===== config.mk =====
export PLATFORM = ihp-sg13g2
export DESIGN_NAME = fib_request_arbiter
export DESIGN_NICKNAME = d
export VERILOG_FILES = /design/src/rtl/ndn_pkg.sv /design/src/rtl/fib_req_slot.sv /design/src/rtl/fib_request_arbiter.sv
export SDC_FILE = /design/constraint.sdc
export NUM_CORES = 1
export LEC_CHECK = 0
export ABC_CLOCK_PERIOD_IN_PS = 1200
export BUFFER_PORTS_ARGS = -buffer_cell sg13g2_buf_4
export CORE_MARGIN = 24
export CORE_UTILIZATION = 49
export DETAILED_ROUTE_END_ITERATION = 8
export PLACE_DENSITY_LB_ADDON = 0.12
export SLEW_MARGIN = 20
export SYNTH_ARGS = -nofsm -noshare
export SYNTH_HDL_FRONTEND = slang
export SYNTH_SLANG_ARGS = --single-unit

===== constraint.sdc =====
create_clock -name clk -period 1.2 [get_ports clk]
set_clock_uncertainty 0.1 [all_clocks]
set_input_delay 0.24 -clock clk [delete_from_list [all_inputs] [get_ports clk]]
set_output_delay 0.24 -clock clk [all_outputs]
set_load 0.005 [all_outputs]

===== src/rtl/ndn_pkg.sv =====
// Shared widths, direction encoding and arbiter state type for the NDN
// forwarding-plane blocks.
package ndn_pkg;

  localparam int PREFIX_W = 64;
  localparam int LEN_W    = 6;

  localparam logic DIR_OUT = 1'b0;
  localparam logic DIR_IN  = 1'b1;

  typedef enum logic [1:0] {
    ST_IDLE  = 2'd0,
    ST_ISSUE = 2'd1,
    ST_WAIT  = 2'd2,
    ST_RESP  = 2'd3
  } state_t;

endpackage


===== src/rtl/fib_req_slot.sv =====
// One-entry pending slot: captures a held request, pulses ack the next cycle,
// and re-arms only after the requester has dropped req for at least one cycle.
module fib_req_slot
  import ndn_pkg::*;
(
  input  logic                clk,
  input  logic                rst,
  input  logic                req,
  input  logic [PREFIX_W-1:0] prefix,
  input  logic [LEN_W-1:0]    len,
  input  logic                clear,
  output logic                ack,
  output logic                full,
  output logic [PREFIX_W-1:0] slot_prefix,
  output logic [LEN_W-1:0]    slot_len
);

  logic armed;
  logic capture;

  assign capture = req && !full && !ack && armed;

  always_ff @(posedge clk or negedge rst) begin
    if (!rst) begin
      ack         <= 1'b0;
      full        <= 1'b0;
      armed       <= 1'b1;
      slot_prefix <= '0;
      slot_len    <= '0;
    end else begin
      ack <= capture;
      if (capture) begin
        full        <= 1'b1;
        slot_prefix <= prefix;
        slot_len    <= len;
      end else if (clear) begin
        full <= 1'b0;
      end
      // A requester still holding req after its ack must not be taken twice.
      if (!req) begin
        armed <= 1'b1;
      end else if (capture) begin
        armed <= 1'b0;
      end
    end
  end

endmodule


===== src/rtl/fib_request_arbiter.sv =====
// Arbitrates PIT outgoing and SPI incoming lookups onto one FIB port with
// round-robin on contention, a wait timeout and a one-cycle response pulse.
module fib_request_arbiter
  import ndn_pkg::*;
#(
  parameter logic [7:0] TIMEOUT_CYCLES = 8'd255,
  parameter logic       FIRST_PRIORITY = 1'b0
) (
  input  logic                clk,
  input  logic                rst,
  input  logic                out_req,
  input  logic [PREFIX_W-1:0] out_prefix,
  input  logic [LEN_W-1:0]    out_len,
  output logic                out_ack,
  input  logic                in_req,
  input  logic [PREFIX_W-1:0] in_prefix,
  input  logic [LEN_W-1:0]    in_len,
  output logic                in_ack,
  output logic                fib_valid,
  output logic [PREFIX_W-1:0] fib_prefix,
  output logic [LEN_W-1:0]    fib_len,
  output logic                fib_dir,
  input  logic                fib_ready,
  input  logic                fib_done,
  input  logic                fib_hit,
  input  logic                fib_rejected,
  output logic                resp_valid,
  output logic                resp_dir,
  output logic                resp_hit,
  output logic                resp_rejected,
  output logic                resp_timeout,
  output state_t              dbg_state
);

  // FIB handshake: fib_valid and its payload are driven from registers only and
  // stay constant until the edge where fib_valid && fib_ready; that edge is the
  // transfer. fib_done is a one-cycle completion pulse honoured only in WAIT.

  state_t              state, state_n;
  logic                out_full, in_full;
  logic [PREFIX_W-1:0] out_slot_prefix, in_slot_prefix;
  logic [LEN_W-1:0]    out_slot_len, in_slot_len;
  logic                clr_out, clr_in;

  logic                g_dir, last_grant;
  logic [PREFIX_W-1:0] g_prefix;
  logic [LEN_W-1:0]    g_len;
  logic [7:0]          timer;
  logic                r_hit, r_rej, r_to;

  logic                contested, pick_dir, load_grant, set_resp, clr_timer;
  logic                hit_n, rej_n, to_n;
  logic [PREFIX_W-1:0] pick_prefix;
  logic [LEN_W-1:0]    pick_len;

  fib_req_slot u_out_slot (
    .clk         (clk),
    .rst         (rst),
    .req         (out_req),
    .prefix      (out_prefix),
    .len         (out_len),
    .clear       (clr_out),
    .ack         (out_ack),
    .full        (out_full),
    .slot_prefix (out_slot_prefix),
    .slot_len    (out_slot_len)
  );

  fib_req_slot u_in_slot (
    .clk         (clk),
    .rst         (rst),
    .req         (in_req),
    .prefix      (in_prefix),
    .len         (in_len),
    .clear       (clr_in),
    .ack         (in_ack),
    .full        (in_full),
    .slot_prefix (in_slot_prefix),
    .slot_len    (in_slot_len)
  );

  assign contested   = out_full && in_full;
  assign pick_dir    = contested ? ~last_grant : (in_full ? DIR_IN : DIR_OUT);
  assign pick_prefix = (pick_dir == DIR_IN) ? in_slot_prefix : out_slot_prefix;
  assign pick_len    = (pick_dir == DIR_IN) ? in_slot_len : out_slot_len;

  always_comb begin
    state_n    = state;
    load_grant = 1'b0;
    set_resp   = 1'b0;
    clr_timer  = 1'b0;
    clr_out    = 1'b0;
    clr_in     = 1'b0;
    hit_n      = 1'b0;
    rej_n      = 1'b0;
    to_n       = 1'b0;
    case (state)
      ST_IDLE: begin
        if (out_full || in_full) begin
          load_grant = 1'b1;
          if (pick_len == '0) begin
            // Zero-length prefix is rejected locally without a FIB lookup.
            state_n  = ST_RESP;
            set_resp = 1'b1;
            rej_n    = 1'b1;
            clr_out  = (pick_dir == DIR_OUT);
            clr_in   = (pick_dir == DIR_IN);
          end else begin
            state_n = ST_ISSUE;
          end
        end
      end
      ST_ISSUE: begin
        if (fib_ready) begin
          state_n   = ST_WAIT;
          clr_timer = 1'b1;
          clr_out   = (g_dir == DIR_OUT);
          clr_in    = (g_dir == DIR_IN);
        end
      end
      ST_WAIT: begin
        if (fib_done) begin
          state_n  = ST_RESP;
          set_resp = 1'b1;
          hit_n    = fib_hit;
          rej_n    = fib_rejected;
        end else if (timer == TIMEOUT_CYCLES - 8'd1) begin
          state_n  = ST_RESP;
          set_resp = 1'b1;
          to_n     = 1'b1;
        end
      end
      ST_RESP: state_n = ST_IDLE;
      default: state_n = ST_IDLE;
    endcase
  end

  always_ff @(posedge clk or negedge rst) begin
    if (!rst) begin
      state      <= ST_IDLE;
      g_dir      <= DIR_OUT;
      g_prefix   <= '0;
      g_len      <= '0;
      last_grant <= ~FIRST_PRIORITY;
      timer      <= 8'd0;
      r_hit      <= 1'b0;
      r_rej      <= 1'b0;
      r_to       <= 1'b0;
    end else begin
      state <= state_n;
      if (load_grant) begin
        g_dir    <= pick_dir;
        g_prefix <= pick_prefix;
        g_len    <= pick_len;
        // Round-robin pointer only moves when both directions competed.
        if (contested) last_grant <= pick_dir;
      end
      if (clr_timer) begin
        timer <= 8'd0;
      end else if (state == ST_WAIT && !fib_done && timer != 8'hFF) begin
        timer <= timer + 8'd1;
      end
      if (set_resp) begin
        r_hit <= hit_n;
        r_rej <= rej_n;
        r_to  <= to_n;
      end
    end
  end

  assign fib_valid     = (state == ST_ISSUE);
  assign fib_prefix    = g_prefix;
  assign fib_len       = g_len;
  assign fib_dir       = g_dir;
  assign resp_valid    = (state == ST_RESP);
  assign resp_dir      = g_dir;
  assign resp_hit      = r_hit;
  assign resp_rejected = r_rej;
  assign resp_timeout  = r_to;
  assign dbg_state     = state;

endmodule


== After elaboration in Yosys (flattened, before gate mapping) ==
Cells that the tools add are included.

* Output and inout port bits: 81
* Bits of input ports: 148
* Logic and storage cells: 98
* Bits in registers: 231

* Mux-type cells: 43
* Bitwise logic cells: 3
* Add/sub/neg operators: 1
* Eq/ne operators: 10
* Reduce and logical (&&, ||, !) cells: 22

{| class="wikitable"
|+ Operators by type and width
! operator !! count
|-
| two-way mux 64 bit || 1
|-
| two-way mux 1 bit || 29
|-
| two-way mux 8 bit || 2
|-
| two-way mux 2 bit || 5
|-
| logical AND 1 bit || 9
|-
| adder 8 x 1 -> 8 bit (second input constant) || 1
|-
| == test 8 bit (second input constant) || 1
|-
| inequality test 8 bit (second input constant) || 1
|-
| one-hot mux 1 bit (2 select lines) || 4
|-
| one-hot mux 2 bit (4 select lines) || 1
|-
| zero test 6 bit || 1
|-
| two-way mux 6 bit || 1
|-
| inequality test 2 x 1 -> 1 bit (second input constant) || 3
|-
| nonzero test 2 bit || 3
|-
| zero test 1 bit || 5
|-
| == test 2 bit (second input constant) || 2
|-
| inequality test 3 bit (second input constant) || 1
|-
| NOT 1 bit || 3
|-
| AND reduction 3 bit || 1
|-
| == test 2 x 1 -> 1 bit (second input constant) || 1
|-
| zero test 2 bit || 1
|-
| inequality test 2 bit (second input constant) || 1
|-
| AND reduction 2 bit || 1
|-
| logical OR 1 bit || 1
|}

== Depth between registers and ports, before layout ==
Gate-level depths: netlist (run 1).

* Word-level depth: 9
* Gate-level depth with buffers: 8
* Depth with buffers taken out: 5

== Modules after synthesis ==
Synthesis (run 1) repeated with hierarchy kept, for this count alone.

* Cell total of the unflattened synthesis: 644
* Area, all modules: 17897.2 um^2

{| class="wikitable"
|+ Modules (own cells, without submodules)
! module !! instances !! cells an instance !! seq. area each (um^2) !! area each (um^2)
|-
| fib_req_slot || 2 || 158 || 3576.2 || 5083.9
|-
| fib_request_arbiter || 1 || 328 || 4164.0 || 7729.3
|}

== Least setup slack after synthesis (run 1) ==
OpenSTA, ideal clock, no wires.

* Kind: register -> register
* Start: reg state[0], in the netlist dbg_state[0]
* End: reg timer[5]
* Slack: 14 ps
* Path buffers: 3
* Stages on the path, launching flop included: 9
* Period minus slack after synthesis: 1186 ps
* Required time: 977 ps
* Setup time: 123 ps
* Arrival: 963 ps
* Cells stage by stage: dfrbpq_1 buf_8 nand2b_1 buf_4 nor3_2 and3_1 buf_8 and3_1 nor3_2

* Word-level cells in the longest chain between the ends: 4
* Elaborated cells on any way between the ends: 7
* Classes of those cells: 2 x eq/ne; 2 x mux; 3 x reduce/logical

{| class="wikitable"
|+ Ends and longest elaborated chain
! element !! line !! text
|-
| start: declaration || fib_request_arbiter.sv:39 || <nowiki>state_t state, state_n;</nowiki>
|-
| start signal: assignment || fib_request_arbiter.sv:150 || <nowiki>state <= state_n;</nowiki>
|-
| == test 2 bit || fib_request_arbiter.sv:160 || <nowiki>end else if (state == ST_WAIT && !fib_done && timer != 8'hFF) begin</nowiki>
|-
| logical AND 1 bit (2 in a row) || fib_request_arbiter.sv:160 ||
|-
| nonzero test 2 bit (no line) || - ||
|-
| end signal: assignment || fib_request_arbiter.sv:161 || <nowiki>timer <= timer + 8'd1;</nowiki>
|-
| end: declaration || fib_request_arbiter.sv:48 || <nowiki>logic [7:0] timer;</nowiki>
|}

Parallel ways exist; a longest one is shown, timed or not.
A chain may end at the register's enable or synchronous reset.

== Worst setup path after layout (run 1) ==
* Start: reg last_grant
* End: reg g_prefix[9], in the netlist fib_prefix[9]

* Word-level cells in the longest chain between the ends: 3

{| class="wikitable"
|+ Ends and longest elaborated chain
! element !! line !! text
|-
| start: declaration || fib_request_arbiter.sv:45 || <nowiki>logic g_dir, last_grant;</nowiki>
|-
| start signal: assignment || fib_request_arbiter.sv:144 || <nowiki>last_grant <= ~FIRST_PRIORITY;</nowiki>
|-
| start signal: assignment || fib_request_arbiter.sv:156 || <nowiki>if (contested) last_grant <= pick_dir;</nowiki>
|-
| NOT 1 bit || fib_request_arbiter.sv:83 || <nowiki>assign pick_dir = contested ? ~last_grant : (in_full ? DIR_IN : DIR_OUT);</nowiki>
|-
| two-way mux 1 bit || fib_request_arbiter.sv:83 ||
|-
| two-way mux 64 bit || fib_request_arbiter.sv:84 || <nowiki>assign pick_prefix = (pick_dir == DIR_IN) ? in_slot_prefix : out_slot_prefix;</nowiki>
|-
| end signal: assignment || fib_request_arbiter.sv:153 || <nowiki>g_prefix <= pick_prefix;</nowiki>
|-
| end: declaration || fib_request_arbiter.sv:46 || <nowiki>logic [PREFIX_W-1:0] g_prefix;</nowiki>
|}

No other way between the ends.

==> impl_metrics.ini, run 1 <==
[synth]
ys_seq_elements = 231
yosysWarnings = 1
avgSynthCellArea_um2 = 22.13
syn_nets = 947
ys_seq_area_frac = 0.6401
syn_inst = 799
yosys-top-cells-area = dfrbpq_1 (64%), mux2_1 (15%), a21oi_1 (7.5%), and2_1 (3.9%), nor2_1 (3.4%)
synth_top_area_cell = dfrbpq_1
netlist_area_um2 = 17680
synth_top_area_share = 0.6401
yosys.cell_types.count = 26

[placed_design]
portBuffers = 228
gp_congestion = 0.5574
dp.final_hpwl_um = 29680
placedCellCount = 1111

[drt]
vias_per_cell = 5.846
vias = 6764
drt-total-wl_um = 36870
drc = 0
postRouteAntennaNets = 0
routedWlPerCell_um = 31.87
firstDrtPassIters = 4
drtIter0Drc = 215

[power_and_ir_drop]
vdd_ir_drop_max_uv = 16290
p_int_mw = 25.75
p_leak_nw = 928.0
p_seq_frac = 0.516
p_comb_frac = 0.285
clock_power_share = 0.199
power-per-cell-area_nw_per_um2 = 1384
p_switching_mw = 7.413
switching_share = 0.2235

[die]
core_um2 = 35120
die_w_um = 238.0
initial_core_util = 0.5034
chipHeight_um = 238.0
dieArea_um2 = 56620
rows = 49
io-pin-count = 229
well_tap_count = 0

[global_routing]
grtUsageTotal = 0.08494
grt_max_degree = 9
antenna_found_initial = 0
first_global_vias = 7491
grt_pass1_wl_um = 55660
grt-ovfl-total = 0

[setup_path]
path_cells = nand2b_2 -> and2_2 -> buf_8 -> buf_4 -> and2_1 -> a21oi_1 -> a21oi_1
worstSetupStartpoint = last_grant$_DFFE_PN1P_
cp_top_family = simple AND/OR/NAND/NOR gates
cp_num_buf_inv = 2
critPathMaxStageDelay_ps = 190
critPathArrivalTime_ps = 1210
cp-end-kind = register
timing_worst_setup_path_type = reg -> reg
critPathSlowestCell = dfrbpq_1
r2r-start = last_grant$_DFFE_PN1P_
path_common_cell = a21oi_1
critPathRequiredTime_ps = 1260
crit_path_max_fanout = 8
cp-start-kind = register

[sta]
finalSetupViolCount = 0
min_period_ps = 1150
fin_crit_sh = 0.9584
hold_violations = 0
slew_viol_final = 0
fmax_mhz = 869.5
max_slew.worst_pin.slew_ps = 255.6
fanout_violations = 0
tns_ps = 0
relSlewSlack = 0.8981
rsz0062_at_grt = false

[min_path]
min_from = fib_hit
min_path_type = in -> reg

[finish]
layout_commonest_cell = buf_4
num-nets-final = 1303
area_delta_synth_final_pct = 35.50
final_cells = 1157
drive_gt1_frac = 0.3163
n_antenna_cell = 0
mostFrequentLayoutCells = buf_4 (246), dfrbpq_1 (227), a21oi_1 (145), mux2_1 (142), nor2_1 (80)
final_util = 0.6821

[status]
run_status = finished, final reports clean

[clock_network]
numCtsBuffers = 38
root_buffer = buf_8
clk_latency_ps = 290
cts_tree = done
clockBufferDepth = 3
htree_num_levels = 3
cts_num_sinks = 231
clk_pin_slew_worst_paths_ps = 20

[run]
drv_cap = 0
tightest hold or removal path, stage by stage:
cell and delay (ps):
buf_4 60, nand2_1 30, o21ai_1 50
power groups by stage:
stage,logic [mW],registers (mW),clock network (mW)
floorplan,5.12,16.7,0
global placement,9.10,17.2,0
detailed placement,9.25,17.2,0
CTS,9.36,17.1,6.67
global route,10.4,17.5,6.95
finish,9.44,17.1,6.60
cell usage after synthesis:
| cell | count |
|---|---|
| and2_1 | 76 |
| nand2_1 | 8 |
| inv_1 | 8 |
| buf_2 | 25 |
| a21oi_2 | 1 |
| dfrbpq_1 | 231 |
| nand3b_1 | 3 |
| nor2_1 | 84 |
| mux2_1 | 142 |
| nor3_1 | 2 |
| and4_1 | 3 |
| a21oi_1 | 146 |
| nand3_1 | 4 |
| buf_4 | 2 |
| nand4_1 | 1 |
| nor3_2 | 3 |
| nor2b_1 | 4 |
| or3_1 | 1 |
| nand2b_1 | 4 |
| buf_8 | 4 |
| and3_1 | 3 |
| xor2_1 | 2 |
| o21ai_1 | 14 |
| buf_1 | 24 |
| nor4_1 | 3 |
| xnor2_1 | 1 |
registers in the layout, summed over array words and instances, names as in the netlist:
signal	flops
u_in_slot.armed	1
u_out_slot.slot_prefix	64
u_out_slot.slot_len	6
last_grant	1
u_in_slot.ack	1
u_in_slot.slot_prefix	64
fib_prefix	64
fib_dir	1
dbg_state	2
resp_rejected	1
u_out_slot.full	1
timer	8
u_out_slot.armed	1
resp_hit	1
fib_len	6
u_out_slot.ack	1
u_in_slot.full	1
u_in_slot.slot_len	6
resp_timeout	1
timing repair:
item / in CTS / in global routing
pin swaps: 1 / 1
resized for setup: 4 / 25
setup buffers: 1 / 1
hold buffers: 2 / 0
endpoints found under the hold margin: 2 / 0
endpoints found under the setup margin: 17 / 119
gates cloned: 0 / 0
metrics by stage:
| stage | total power [mW] | cell area [µm²] | hold WS [ps] | setup WS [ps] |
|---|---|---|---|---|
| 2_1_floorplan | 21.80 | 17680 | 158.2 | 13.78 |
| 5_1_grt | 34.78 | 23960 | 7.375 | 3.721 |
| 6_report | 33.16 | 23960 | 37.79 | 49.89 |
| 3_3_place_gp | 26.28 | 22090 | 172.3 | 13.81 |
| 3_5_place_dp | 26.42 | 22090 | 188.2 | -8.397 |
| 4_1_cts | 33.16 | 23820 | 16.66 | 7.712 |
cell type report:
type	count	area, µm²
multi-input cells	505	5841
clock buffers	41	1664
flip-flops and latches	231	11320
inverters	8	43.55
clock inverters	1	5.443
fillers	1551	11160
repair buffers	371	5079
cells by family (layout without fill, tap and decap cells):
family          count (synthesis)  in the layout  synth area share
compound gates                161            161           0.08292
flops                         231            231            0.6401
simple gates                  199            199           0.09667
xor+xnor                        3              3          0.002463
mux                           142            142            0.1457
buf+inv                        63            421           0.03212
per-layer routing:
metal   routed length [µm]  up-vias  GRT usage
Metal1                   -     3664          -
Metal4                 198        0          0
Metal3               16590       49     0.1386
Metal2               20080     3051     0.2082
Metal5                   0        -          0
final timing paths:
check | endpoint | slack [ps] | cells past startpoint
max | fib_prefix[9]$_DFFE_PN0P_ | 50 | 7
min | resp_hit$_DFFE_PN0P_ | 40 | 3
max reg2reg | fib_prefix[9]$_DFFE_PN0P_ | 50 | 7
min reg2reg | last_grant$_DFFE_PN1P_ | 200 | 1
max in group asynchronous | u_in_slot.slot_prefix[51]$_DFFE_PN0P_ | 430 | 3
min in group asynchronous | fib_prefix[45]$_DFFE_PN0P_ | 190 | 2
(Power assumes the default switching activity.)
==> run 2: changes to the inputs <==
Settings changed: ABC_AREA set to 1, ABC_CLOCK_PERIOD_IN_PS 1200 to 1100, CORE_UTILIZATION 49 to 54.
Clock period 1.2 ns to 1.1 ns, I/O delays scaled along.
==> impl_metrics.ini, run 2 <==
[status]
run_status = finished, violations left
violations = negative setup slack

[placed_design]
dp.final_hpwl_um = 30010
place_ws_ps = -190.9
portBuffers = 228
gp_congestion = 0.5435

[die]
rows = 47
core_um2 = 32060
well_tap_count = 0
io-pin-count = 229
initial_core_util = 0.5512
chipHeight_um = 228.9
die_w_um = 228.9
dieArea_um2 = 52400

[synth]
ys.flop_type = dfrbpq_1
ys_seq_area_frac = 0.6404
yosys-top-cells-area = dfrbpq_1 (64%), mux2_1 (14%), a22oi_1 (4.0%), a21oi_1 (3.9%), nand2_1 (3.8%)
synth_top_area_cell = dfrbpq_1
syn_inst = 822
synth_top_area_share = 0.6404
yosysWarnings = 1
syn_nets = 970
netlist_area_um2 = 17670
avgSynthCellArea_um2 = 21.50
synthTopCellsByCount = dfrbpq_1 (231), mux2_1 (138), nand2_1 (93), inv_1 (86), a21oi_1 (75)
synthMostInstantiatedCell = dfrbpq_1
ys_seq_elements = 231
yosys.cell_types.count = 27

[global_routing]
first_global_vias = 7886
antenna_found_initial = 0
grtUsageTotal = 0.09609
grt_pass1_wl_um = 57280
grt-ovfl-total = 0
grt_max_degree = 9

[setup_path]
path_cells = buf_2 -> a21oi_2 -> nand2_1 -> nand2_2 -> nand3_1 -> nor2_2 -> buf_1 -> nand2_2 -> nand2_2 -> nand2_1
r2r-end = u_in_slot.full$_DFFE_PN0P_
cp-endpoint = u_in_slot.full$_DFFE_PN0P_
timing_worst_setup_path_type = reg -> reg
path_common_cell = nand2_2
r2r_slack_ps = -110
critPathRequiredTime_ps = 1170
cp_num_buf_inv = 2
path_depth = 10
critPathMaxStageDelay_ps = 200
cp-end-kind = register
cp_top_family = simple AND/OR/NAND/NOR gates
cp-start-kind = register
r2r-start = u_out_slot.full$_DFFE_PN0P_
critPathSlowestCell = dfrbpq_2
r2r_cells = 10
worstSetupStartpoint = u_out_slot.full$_DFFE_PN0P_
critPathArrivalTime_ps = 1280
crit_path_max_fanout = 4

[sta]
max_slew.worst_pin.slew_ps = 204.5
fmax_mhz = 823.9
fin_crit_sh = 1.103
setup_ws_ps = -113.8
hold_violations = 0
rsz0062_at_grt = true
finalSetupViolCount = 99
holdWs_ps = 23.28
min_period_ps = 1214
fanout_violations = 0
slew_viol_final = 0
relSlewSlack = 0.9184

[power_and_ir_drop]
power-per-cell-area_nw_per_um2 = 1431
vdd_ir_drop_max_uv = 30430
p_leak_nw = 675.6

[finish]
drive_gt1_frac = 0.3526
n_antenna_cell = 0
num-nets-final = 1459
area_delta_synth_final_pct = 46.94
layout_commonest_cell = buf_4
mostFrequentLayoutCells = buf_4 (258), dfrbpq_1 (224), mux2_1 (138), buf_1 (87), inv_1 (81)

[drt]
drc = 0
drt-total-wl_um = 39340
postRouteAntennaNets = 0
vias = 7497
drtIter0Drc = 351
routedWlPerCell_um = 29.96
firstDrtPassIters = 4
vias_per_cell = 5.710

[clock_network]
numCtsBuffers = 38
clk_latency_ps = 290
clockBufferDepth = 3
clk_pin_slew_worst_paths_ps = 30
cts_num_sinks = 231
cts_tree = done
htree_num_levels = 3
root_buffer = buf_8

[min_path]
min_path_type = in -> reg

[run]
drv_cap = 0
==> run 2: changes by cell type after synthesis, moves of 10 or more <==
cell | before | now
nand3_1 | 4 | 14
a22oi_1 | 0 | 65
and2_1 | 76 | 1
nor2_1 | 84 | 15
inv_1 | 8 | 86
nand2_2 | 0 | 16
buf_1 | 24 | 13
nand2_1 | 8 | 93
a21oi_1 | 146 | 75
==> run 2: power breakdown <==
| part | switching, mW | internal, mW |
|---|---|---|
| logic | 4.59 | 6.70 |
| clock network | 2.39 | 4.82 |
| registers | 1.53 | 17.1 |
| total | 8.51 | 28.6 |
==> run 2: worst min path at each step <==
stage | endpoint | cells after the start | from
floorplan | u_in_slot.slot_len[5]$_DFFE_PN0P_ | 2 | u_in_slot.slot_len[5]$_DFFE_PN0P_
global placement | u_in_slot.slot_len[5]$_DFFE_PN0P_ | 2 | u_in_slot.slot_len[5]$_DFFE_PN0P_
detailed placement | u_in_slot.slot_len[5]$_DFFE_PN0P_ | 2 | u_in_slot.slot_len[5]$_DFFE_PN0P_
CTS | u_out_slot.slot_prefix[14]$_DFFE_PN0P_ | 2 | out_prefix[14]
global route | u_out_slot.slot_prefix[9]$_DFFE_PN0P_ | 2 | out_prefix[9]
finish | u_out_slot.slot_len[1]$_DFFE_PN0P_ | 3 | out_len[1]
==> run 2: through the flow <==
stage	power (mW)	setup TNS (ps)	cell area [µm²]	std cells	utilization
after detailed placement	28.55	-10910	22680	1190	0.7074
after global placement	28.25	-7079	22680	1190	0.7074
final	37.15	-2344	25970	1313	0.8099
after global routing	38.83	-12000	25970	1313	0.8099
after floorplan	23.51	0	17670	822	-
after CTS	36.43	-778.1	24720	1250	0.7711
==> run 2: area by class of cell <==
class	instances	area (µm²)
inverter	89	504.4
clock buffer	41	1664
timing repair buffer	498	6984
sequential	231	11330
clock inverter	1	5.443
multi-input combinational	453	5481
fill	1061	6096
==> run 2: worst reg2reg max path: cells and delay by family, from the launching register on <==
kind / cells / stage delay, ps
flops: 1 / 200
simple gates: 7 / 500
compound gates: 1 / 90
buf+inv: 2 / 210
==> run 2: layer usage <==
metal	wire (µm)	GRT usage
Metal3	17190	0.1525
Metal5	0	0
Metal2	21270	0.2386
Metal4	868	0.002778
==> run 2: cells by family (layout without fill, tap and decap cells) <==
logic type / Yosys count / in the layout / share of synthesized area
xor gates and xnor gates: 2 / 2 / 0.001643
AOI/OAI and AO/OA: 157 / 157 / 0.08858
DFF: 231 / 231 / 0.6404
muxes: 138 / 138 / 0.1417
buffers and inverters: 138 / 629 / 0.05607
and+or+nand+nor: 156 / 156 / 0.07157
==> run 2: what timing repair did <==
action	4_1_cts	5_1_grt
pin swaps	12	17
setup endpoints to repair	143	212
hold buffers	4	50
cloned	0	0
setup buffers	14	17
hold endpoints to repair	4	50
gates resized for setup	45	66
==> run 3: changes to the inputs <==
Settings changed: PLACE_DENSITY set to 0.87, PLACE_DENSITY_LB_ADDON 0.12 to unset.
==> impl_metrics.ini, run 3 (synthesis gave the netlist of run 2 again) <==
[setup_path]
r2r_slack_ps = -390
crit_path_max_fanout = 4
critPathArrivalTime_ps = 1550
critPathRequiredTime_ps = 1160
cp-start-kind = register
cp-end-kind = register
timing_worst_setup_path_type = reg -> reg

[clock_network]
htree_num_levels = 3
root_buffer = buf_8
numCtsBuffers = 38
clk_latency_ps = 290
cts_num_sinks = 231
clockBufferDepth = 3
cts_tree = done
clk_pin_slew_worst_paths_ps = 30

[drt]
drt-total-wl_um = 50300
routedWlPerCell_um = 37.85
vias = 8562
drc = 0
vias_per_cell = 6.442
firstDrtPassIters = 5
metal4_length_um = 2603
wl_metal3_um = 19450
postRouteAntennaNets = 0
wirelength_metal2_um = 28220
dr.max_layer_used = Metal5
drtIter0Drc = 627

[sta]
fmax_mhz = 670.8
max_slew.worst_pin.slew_ps = 231.8
slew_viol_final = 0
tns_ps = -3870
finalSetupViolCount = 71
min_period_ps = 1491
relSlewSlack = 0.9075
rsz0062_at_grt = true
setup_ws_ps = -390.8
hold_violations = 0
fanout_violations = 0
fin_crit_sh = 1.355

[global_routing]
grt-ovfl-total = 0
first_global_vias = 8021
grt_max_degree = 9
grt_pass1_wl_um = 61160
antenna_found_initial = 0
grtUsageTotal = 0.1027

[finish]
layout_commonest_cell = buf_4
area_delta_synth_final_pct = 56.67
mostFrequentLayoutCells = buf_4 (237), dfrbpq_1 (223), mux2_1 (138), inv_1 (83), buf_1 (77)
n_antenna_cell = 0
final_cells = 1329
drive_gt1_frac = 0.4033
num-nets-final = 1475

[die]
initial_core_util = 0.5512
rows = 47
io-pin-count = 229
core_um2 = 32060
chipHeight_um = 228.9
die_w_um = 228.9
dieArea_um2 = 52400
well_tap_count = 0

[placed_design]
portBuffers = 228
gp_congestion = 0.5492
placedCellCount = 1175
dp.final_hpwl_um = 31600

[status]
violations = negative setup slack
run_status = finished, violations left

[run]
drv_cap = 0

[power_and_ir_drop]
p_leak_nw = 650.1
power-per-cell-area_nw_per_um2 = 1509
vdd_ir_drop_max_uv = 20480

[min_path]
min_path_type = in -> reg
==> run 3: worst max-delay path, cell delays in order, from the launching register on <==
cell and delay (ps):
dfrbpq_2 200, inv_4 30, nand2_2 50, buf_1 80, buf_1 100, nand3_1 140
nand2_2 80, nand3_1 130, nor2_2 150, nand3_1 150, nand2_1 80, nand2_1 70
==> run 3: path summary, 6_finish.rpt <==
kind,endpoint,start,cells after the start
worst max-delay path,u_out_slot.full$_DFFE_PN0P_,last_grant$_DFFE_PN1P_,11
worst min-delay path,u_in_slot.slot_prefix[53]$_DFFE_PN0P_,in_prefix[53],2
worst max register to register,u_out_slot.full$_DFFE_PN0P_,last_grant$_DFFE_PN1P_,11
worst min register to register,fib_prefix[35]$_DFFE_PN0P_,u_in_slot.slot_prefix[35]$_DFFE_PN0P_,2
max in group asynchronous,u_out_slot.slot_prefix[49]$_DFFE_PN0P_,rst,3
min in group asynchronous,resp_rejected$_DFFE_PN0P_,rst,1
==> run 3: metrics by stage <==
step / hold WS, ps / setup WS (ps) / utilization / total power, mW / instance area (µm²)
6_report: 19.41 / -390.8 / 0.8635 / 41.79 / 27690
3_3_place_gp: 180.9 / -68.94 / 0.6993 / 28.44 / 22420
3_5_place_dp: 187.0 / -100.0 / 0.6993 / 28.93 / 22420
5_1_grt: -8.658 / -412.8 / 0.8635 / 43.18 / 27690
2_1_floorplan: 169.6 / 10.03 / - / 23.51 / 17670
4_1_cts: 0.1295 / -73.57 / 0.7660 / 37.06 / 24560
==> run 3: cell type report <==
| type | instances | area [µm²] |
|---|---|---|
| Sequential cell | 231 | 11330 |
| Timing Repair Buffer | 514 | 8375 |
| Multi-Input combinational cell | 453 | 5797 |
| Fill cell | 771 | 4376 |
| Clock buffer | 41 | 1664 |
| Inverter | 89 | 515.3 |
| Clock inverter | 1 | 5.443 |
==> run 3: timing repair <==
action / 4_1_cts / 5_1_grt
hold buffers: 4 / 64
setup endpoints to repair: 191 / 185
resized for setup: 54 / 215
setup buffers: 14 / 31
endpoints found under the hold margin: 4 / 64
pin swaps: 13 / 66
==> run 3: where the power goes <==
part | switching, mW | total [mW] | internal [mW]
sequential | 1.90 | 19.0 | 17.1
clock | 2.56 | 7.38 | 4.82
combinational | 6.14 | 15.4 | 9.24
==> run 3: routing by layer <==
| metal | GRT usage | up-vias |
|---|---|---|
| Metal5 | 0 | - |
| Metal1 | - | 4015 |
| Metal3 | 0.1550 | 339 |
| Metal4 | 0.001684 | 8 |
| Metal2 | 0.2665 | 4200 |
